<file path="src/rtl/whiten_seq.sv">
// Run sequencer for the whitening pipeline: LOAD -> COV -> CONV -> EIG -> PROJ,
// with timeouts on the two handshaked stages, abort, and a per-run cycle counter.
module whiten_seq #(
    parameter int COV_LAT  = 4,
    parameter int CONV_LAT = 3,
    parameter int TIMEOUT  = 4096,
    parameter int CNT_W    = 16
) (
    input  logic             clk,
    input  logic             rst,
    input  logic             start,
    input  logic             abort,
    input  logic             eig_done,
    input  logic             proj_done,
    output logic             load_en,
    output logic             eig_start,
    output logic             proj_start,
    output logic [2:0]       stage,
    output logic             busy,
    output logic             f,
    output logic             err,
    output logic [CNT_W-1:0] cycles
);

    typedef enum logic [2:0] {
        S_WAIT     = 3'd0,
        S_LOAD     = 3'd1,
        S_COV      = 3'd2,
        S_CONV     = 3'd3,
        S_EIG      = 3'd4,
        S_PROJ     = 3'd5,
        S_FINISHED = 3'd6,
        S_ERROR    = 3'd7
    } state_t;

    localparam int MAX_A   = (COV_LAT > CONV_LAT) ? COV_LAT : CONV_LAT;
    localparam int MAX_LAT = (MAX_A > TIMEOUT) ? MAX_A : TIMEOUT;
    localparam int WAIT_W  = $clog2(MAX_LAT + 1);

    localparam logic [WAIT_W-1:0] COV_END  = WAIT_W'(COV_LAT - 1);
    localparam logic [WAIT_W-1:0] CONV_END = WAIT_W'(CONV_LAT - 1);
    localparam logic [WAIT_W-1:0] TMO_END  = WAIT_W'(TIMEOUT - 1);
    localparam logic [WAIT_W-1:0] WAIT_MAX = {WAIT_W{1'b1}};
    localparam logic [CNT_W-1:0]  RUN_MAX  = {CNT_W{1'b1}};

    state_t             state_q, state_d;
    logic [WAIT_W-1:0]  wait_cnt_q, wait_cnt_d;
    logic [CNT_W-1:0]   run_cnt_q, run_cnt_d;
    logic [CNT_W-1:0]   cycles_q, cycles_d;
    logic               in_run;
    logic [CNT_W-1:0]   run_inc;

    // State and counter registers.
    always_ff @(posedge clk or posedge rst) begin
        if (rst) begin
            state_q    <= S_WAIT;
            wait_cnt_q <= '0;
            run_cnt_q  <= '0;
            cycles_q   <= '0;
        end else begin
            state_q    <= state_d;
            wait_cnt_q <= wait_cnt_d;
            run_cnt_q  <= run_cnt_d;
            cycles_q   <= cycles_d;
        end
    end

    assign in_run  = (state_q >= S_LOAD) && (state_q <= S_PROJ);
    assign run_inc = (run_cnt_q == RUN_MAX) ? run_cnt_q : run_cnt_q + CNT_W'(1);

    // Handshake: a stage start is a one-cycle pulse on the first cycle of EIG/PROJ;
    // the matching done is a level accepted on any later cycle of that state, so a
    // done left over from a previous run cannot complete the stage immediately.
    always_comb begin
        state_d = state_q;
        case (state_q)
            S_WAIT:     if (start) state_d = S_LOAD;
            S_LOAD:     state_d = S_COV;
            S_COV:      if (wait_cnt_q == COV_END) state_d = S_CONV;
            S_CONV:     if (wait_cnt_q == CONV_END) state_d = S_EIG;
            S_EIG: begin
                if (wait_cnt_q != '0 && eig_done) state_d = S_PROJ;
                else if (wait_cnt_q == TMO_END)   state_d = S_ERROR;
            end
            S_PROJ: begin
                if (wait_cnt_q != '0 && proj_done) state_d = S_FINISHED;
                else if (wait_cnt_q == TMO_END)    state_d = S_ERROR;
            end
            S_FINISHED: if (!start) state_d = S_WAIT;
            S_ERROR:    if (!start) state_d = S_WAIT;
            default:    state_d = S_WAIT;
        endcase
        if (abort && in_run) state_d = S_WAIT;
    end

    // Counters: wait_cnt restarts on every state change; the run counter includes
    // the final PROJ cycle, hence the incremented value is what lands in cycles.
    always_comb begin
        wait_cnt_d = '0;
        if (state_d == state_q)
            wait_cnt_d = (wait_cnt_q == WAIT_MAX) ? wait_cnt_q : wait_cnt_q + WAIT_W'(1);

        run_cnt_d = run_cnt_q;
        if (state_q == S_WAIT && state_d == S_LOAD)
            run_cnt_d = '0;
        else if (in_run)
            run_cnt_d = run_inc;

        cycles_d = cycles_q;
        if (state_q == S_PROJ && state_d == S_FINISHED)
            cycles_d = run_inc;
    end

    always_comb begin
        load_en    = (state_q == S_LOAD);
        eig_start  = (state_q == S_EIG)  && (wait_cnt_q == '0);
        proj_start = (state_q == S_PROJ) && (wait_cnt_q == '0);
        stage      = state_q;
        busy       = in_run;
        f          = (state_q == S_FINISHED);
        err        = (state_q == S_ERROR);
        cycles     = cycles_q;
    end

endmodule

</file>
<file path="config.mk">
export PLATFORM = ihp-sg13g2
export DESIGN_NAME = whiten_seq
export DESIGN_NICKNAME = d
export VERILOG_FILES = /design/src/rtl/whiten_seq.sv
export SDC_FILE = /design/constraint.sdc
export NUM_CORES = 1
export LEC_CHECK = 0
export BUFFER_PORTS_ARGS = -buffer_cell sg13g2_buf_1
export CORE_ASPECT_RATIO = 1.25
export CORE_UTILIZATION = 60
export DETAILED_ROUTE_END_ITERATION = 16
export GPL_ROUTABILITY_DRIVEN = 0
export GPL_TIMING_DRIVEN = 0
export PLACE_DENSITY = 0.9
export SLEW_MARGIN = 20
export SYNTH_ARGS = -nofsm -noshare
export SYNTH_HDL_FRONTEND = slang
export SYNTH_SLANG_ARGS = --single-unit
</file>
<file path="constraint.sdc">
create_clock -name clk -period 4 [get_ports clk]
set_clock_uncertainty 0.1 [all_clocks]
set_input_delay 0.2 -clock clk [delete_from_list [all_inputs] [get_ports clk]]
set_output_delay 0.2 -clock clk [all_outputs]
set_load 0.05 [all_outputs]
</file>
==> impl_metrics.tcl, run 1 <==
set metrics [dict create \
    status "finished clean" \
    tns_ns 0 \
    design.core.area_um2 8430 \
    yosys_warnings 1 \
    report.final.slew_viol_count 0 \
    vias_per_cell 6.67 \
    period_needed_ns 2.07 \
    ys_ff_latch 48 \
    drive_gt1_share_pct 8.35 \
    netlist_top_cells_area "dfrbpq_1 (46%), o21ai_1 (8.1%), a21oi_1 (7.0%)" \
    drt_wl_total_um 9650 \
    cts_tree "built" \
    hold_viol 0 \
    first_global_vias 2513 \
    worst_hold_slack_ns 0.118 \
    mappedNetlistArea_um2 5160 \
    clkPwrFrac_pct 14.1 \
    clock_latency_ns 0.23 \
    vdd.ir_drop.worst_mv 2.30 \
    internal_power_uw 900 \
    worstPathRequired_ns 3.99 \
    cp.arrival_ns 2.06 \
    cellPowerDensity_nw_per_um2 230 \
    cap_violations 0 \
    cp-start-kind "flop" \
    dp.cells 398 \
    cts_buffers 9 \
    ys.flop_type "dfrbpq_1" \
    fp.dieH_um 139 \
    end_kind "flop" \
    dr_total_vias 2715 \
    start_util_pct 61.2 \
    layout_setup_ws_ns 1.93 \
    wire_per_inst_um 23.7 \
    rsz0062_at_grt "no" \
    numPortBuffers 30 \
    dp_slack_ns 1.95 \
    overflow 0 \
    fin_crit_sh_pct 51.7 \
    syn_to_final_growth_pct 9.85 \
    antenna_found_initial 0 \
    syn_nets 352 \
    metal4_usage_pct 0 \
    pwr-share-seq_pct 55.3 \
    p_leak_uw 0.201 \
    min_path_type "input port to flop" \
    grt_max_degree 9 \
    syn_inst 346 \
    cts-root-buf "buf_4" \
    ant_nets 0 \
    drc 0 \
    dr.first_iter.drc_count 205 \
    max_freq_mhz 484 \
    grt_util_metal2_pct 24.1 \
    first_pass_iters 5 \
    crit_type "flop to flop" \
    worst_pin_slew_ns 0.344 \
    track_usage_pct 8.38 \
    yosys.area.top_type_share_pct 45.6 \
    cts.sinks 48 \
    path_clk_slew_ns 0.05 \
    yosysSeqAreaShare_pct 45.6 \
    post_cts_resized 0 \
    die-width_um 118 \
    cts_hold_buf 0 \
    relSlewSlack_pct 86.3 \
    grt_busiest_layer "Metal2" \
    syn-mean-instance-area_um2 14.9 \
    design.die.area_um2 16400 \
    drv_fanout 0 \
    clk_path_buf_depth 2 \
    postCtsSetupBuffers 0 \
    crit_fanout 8 \
    synthDistinctLibCells 35 \
    layout.nets 415 \
    htree_levels 3 \
    pin_count 31 \
    use_metal3_pct 11.0 \
    n_antenna_cell 0 \
    num_rows 27 \
    switching_share_pct 30.9 \
    combPwrFrac_pct 30.6 \
    taps 0 \
    hpwl_um 7610 \
    setup_violations 0 \
    grt_pass1_wl_um 15600 \
    final_cells 407 \
    yosysTopAreaCell "dfrbpq_1" \
    switching_power_uw 402 \
]
-- area by class of cell --
cell class,count,area [um^2]
plain buffers,16,200
clock buffers,9,131
fillers,412,2760
inverters,33,181
multi-input cells,249,2430
flip-flops and latches,48,2350
repair buffers,52,377
-- worst paths after layout --
path                       slack [ns]      start            end  cells past startpoint
setup reg to reg                 1.93   stage[2]  wait_cnt_q[7]                     13
hold reg to reg                  0.18  cycles[0]      cycles[0]                      2
max in group asynchronous        3.04        rst      cycles[9]                      5
min in group asynchronous        0.20        rst  wait_cnt_q[9]                      3
hold / removal                   0.12      start  run_cnt_q[15]                      2
setup / recovery                 1.93   stage[2]  wait_cnt_q[7]                     13
-- cell usage after synthesis (all sizes together) (5+ instances only) --
| cell type | count |
|---|---|
| nor3 | 19 |
| and4 | 5 |
| inv | 33 |
| o21ai | 46 |
| nand3 | 11 |
| nor2 | 34 |
| nand4 | 7 |
| and2 | 5 |
| nand2 | 32 |
| dfrbpq | 48 |
| buf | 16 |
| nor4 | 15 |
| a21oi | 40 |
-- sequential cells by signal, indices dropped and copies added (netlist names) --
register    cells
wait_cnt_q     13
run_cnt_q      16
stage           3
cycles         16
-- power by group through the flow --
stage | Sequential [uW] | Combinational [uW] | Clock [uW]
3_3_place_gp | 728 | 361 | 0
6_report | 720 | 399 | 184
5_1_grt | 722 | 444 | 209
3_5_place_dp | 727 | 397 | 0
4_1_cts | 718 | 399 | 189
2_1_floorplan | 742 | 268 | 0
-- worst max-delay path: stages (launching register included) --
cell      delay, ns
dfrbpq_1       0.18
buf_1          0.14
nor3_1         0.16
inv_1          0.10
nand2_2        0.05
buf_1          0.18
inv_2          0.13
a221oi_1       0.18
a21oi_1        0.08
o21ai_1        0.08
o21ai_1        0.08
buf_4          0.09
buf_1          0.20
nor4_2         0.17
-- cells in the final DEF, fill, tap and decap left out, types with 5 or more instances in the layout --
| cell type | Yosys | final |
|---|---|---|
| o21ai_1 | 46 | 46 |
| nand2_1 | 31 | 31 |
| nor3_1 | 12 | 12 |
| and2_1 | 5 | 5 |
| nand4_1 | 7 | 7 |
| inv_1 | 32 | 32 |
| nor4_1 | 11 | 11 |
| and4_1 | 5 | 5 |
| nor2_1 | 33 | 33 |
| a21oi_1 | 40 | 40 |
| nand3_1 | 11 | 11 |
| nor3_2 | 7 | 7 |
| buf_4 | 2 | 11 |
| dfrbpq_1 | 48 | 48 |
| buf_1 | 8 | 60 |
-- routing by layer --
layer	wire (um)	up-vias
Metal1	-	1368
Metal2	5320	1235
Metal3	3670	112
Metal4	657	0
Metal5	0	-
-- logic make-up after synthesis --
logic type             Yosys count  synth area share [%]
AND/OR/NAND/NOR                145                  26.8
AO/OA/AOI/OAI                   94                  17.1
flip-flops                      48                  45.6
buffers and inverters           49                  7.39
XOR/XNOR                         7                  1.97
multiplexers                     3                  1.09
-- per-stage QoR --
| step | util, % | power, uW | cell area (um^2) |
|---|---|---|---|
| 2_1_floorplan | - | 1010 | 5160 |
| 3_3_place_gp | 63.8 | 1090 | 5380 |
| 3_5_place_dp | 65.7 | 1120 | 5540 |
| 4_1_cts | 67.2 | 1310 | 5670 |
| 5_1_grt | 67.2 | 1370 | 5670 |
| 6_report | 67.2 | 1300 | 5670 |
No activity file was read; power rests on OpenSTA's default activity.
==> run 2: changes to the inputs <==
Settings changed: CORE_UTILIZATION 60 to 53, PLACE_DENSITY 0.9 to 0.84.
Clock period 4 ns to 1.8 ns, I/O delays scaled along.
==> run 2 against run 1 <==
Non-clock buffer count is 20 higher. Count of clock-buffer cells in the layout stayed put. Sequential power is 120% higher. Die area is 9.5% higher. Wire length is 5.1% higher. Cell area is 4.7% higher. Total power is 130% higher. Clock power is 120% higher. Critical path depth is 3 lower. Via count is 1.9% higher. Cell count is 4.9% higher. Sequential share of layout area is 1.7 points lower.
==> impl_metrics.tcl, run 2 (synthesized netlist as in run 1, its figures left out) <==
set metrics [dict create \
    design.die.area_um2 17900 \
    layout_setup_ws_ns 0.0457 \
    fin_crit_sh_pct 97.5 \
    use_metal3_pct 9.79 \
    fp.dieH_um 145 \
    clock_latency_ns 0.23 \
    wire_per_inst_um 23.7 \
    track_usage_pct 7.87 \
    drt_wl_total_um 10100 \
    final_common_cell "buf_1" \
    wl_metal3_um 3630 \
    cellPowerDensity_nw_per_um2 506 \
    relSlewSlack_pct 85.3 \
    antenna_found_initial 0 \
    clk_path_buf_depth 2 \
    layout_common_cells "buf_1 (67), o21ai_1 (46), dfrbpq_1 (41), a21oi_1 (38), nor2_1 (33)" \
    taps 0 \
    num_rows 28 \
    critPathTopFamily "simple AND/OR/NAND/NOR gates" \
    max_freq_mhz 570 \
    cts_buffers 9 \
    cp_slowest_cell "and4_2" \
    hpwl_um 7610 \
    design.core.area_um2 9300 \
    setup_violations 0 \
    vdd.ir_drop.worst_mv 6.07 \
    p_total_uw 3000 \
    die-width_um 123 \
    ant_nets 0 \
    worst_pin_slew_ns 0.370 \
    path_clk_slew_ns 0.05 \
    drc 0 \
    cp-start-kind "flop" \
    min_path_type "input port to asynchronous set/reset pin" \
    cts-root-buf "buf_4" \
    drv_fanout 0 \
    reg2reg_slack_ns 0.05 \
    cts.sinks 48 \
    cp.arrival_ns 1.75 \
    route.metal4.wl_um 652 \
    n_antenna_cell 0 \
    first_global_vias 2599 \
    tns_ns 0 \
    grt_pass1_wl_um 16200 \
    grt_busiest_layer "Metal2" \
    worstPathRequired_ns 1.80 \
    place_area_um2 5540 \
    crit_fanout 8 \
    report.final.slew_viol_count 0 \
    pin_count 31 \
    dr.first_iter.drc_count 237 \
    metal2Wirelength_um 5800 \
    layout.nets 435 \
    metal4_usage_pct 0.442 \
    hold_viol 0 \
    crit_type "flop to flop" \
    vias_per_cell 6.48 \
    htree_levels 3 \
    cp_num_buf_inv 3 \
    cap_violations 0 \
    dp_slack_ns -0.240 \
    start_util_pct 55.5 \
    max_stage_delay_ns 0.22 \
    p_leak_uw 0.239 \
    numPortBuffers 30 \
    fill_cells 491 \
    drive_gt1_share_pct 14.1 \
    syn_to_final_growth_pct 15.0 \
    grt_util_metal2_pct 23.1 \
    end_kind "flop" \
    cts_tree "built" \
    first_pass_iters 4 \
    period_needed_ns 1.75 \
    status "finished clean" \
    grt_max_degree 9 \
    crit_chain "and4_1, nand3_1, nor2_2, and4_2, and4_1, buf_8, buf_8, buf_2, nor2b_1, o21ai_1" \
    fin_area_um2 5930 \
    overflow 0 \
    dr_total_vias 2766 \
]
run 2: changes by cell type in the layout (fill, tap and decap cells not counted), moves of 2 or more:
cell / delta
a21oi_1: -2
a21oi_2: +2
buf_1: +7
buf_2: +6
buf_4: +5
dfrbpq_1: -7
dfrbpq_2: +7
dlygate4sd3_1: +2
nor3_1: -2
nor3_2: +2
run 2: final timing paths:
| path | cells past startpoint | from | end |
|---|---|---|---|
| min | 3 | rst | wait_cnt_q[8] |
| min in group clk | 2 | cycles[5] | cycles[5] |
| max reg2reg | 10 | run_cnt_q[3] | cycles[0] |
| min reg2reg | 2 | cycles[5] | cycles[5] |
| max in group asynchronous | 4 | rst | run_cnt_q[5] |
| max | 10 | run_cnt_q[3] | cycles[0] |
run 2: stage by stage:
stage	util (%)	instances	hold slack, ns
after floorplan	-	346	0.0628
after global routing	63.8	427	0.115
after global placement	57.8	376	0.176
final	63.8	427	0.109
after CTS	62.0	413	0.00231
after detailed placement	59.5	398	0.179
run 2: worst min-delay path, delay by kind of cell:
family   cells  cell delay (ns)
buf+inv      3             0.23
run 2: layer usage:
| layer | part of all wire [%] | vias to the layer above |
|---|---|---|
| Metal5 | 0.49 | - |
| Metal4 | 6.4 | 5 |
| Metal3 | 36 | 108 |
| Metal2 | 57 | 1241 |
| Metal1 | - | 1412 |
run 2: repair_timing:
action | CTS | global route
setup buffers | 5 | 13
endpoints found under the hold margin | 1 | 1
hold buffers | 1 | 1
endpoints found under the setup margin | 29 | 36
resized for setup | 12 | 16
pin swaps | 4 | 10
run 2: power by group:
group	internal (uW)	switching (uW)
clock network	184	225
registers	1540	66.8
logic	355	633
run 2: cell type report:
cell class / count / area (um^2) / share of cell area, %
multi-input combinational: 249 / 2470 / 41.6
sequential: 48 / 2360 / 39.8
timing repair buffer: 72 / 586 / 9.88
buffer: 16 / 201 / 3.39
inverter: 33 / 183 / 3.09
clock buffer: 9 / 131 / 2.20
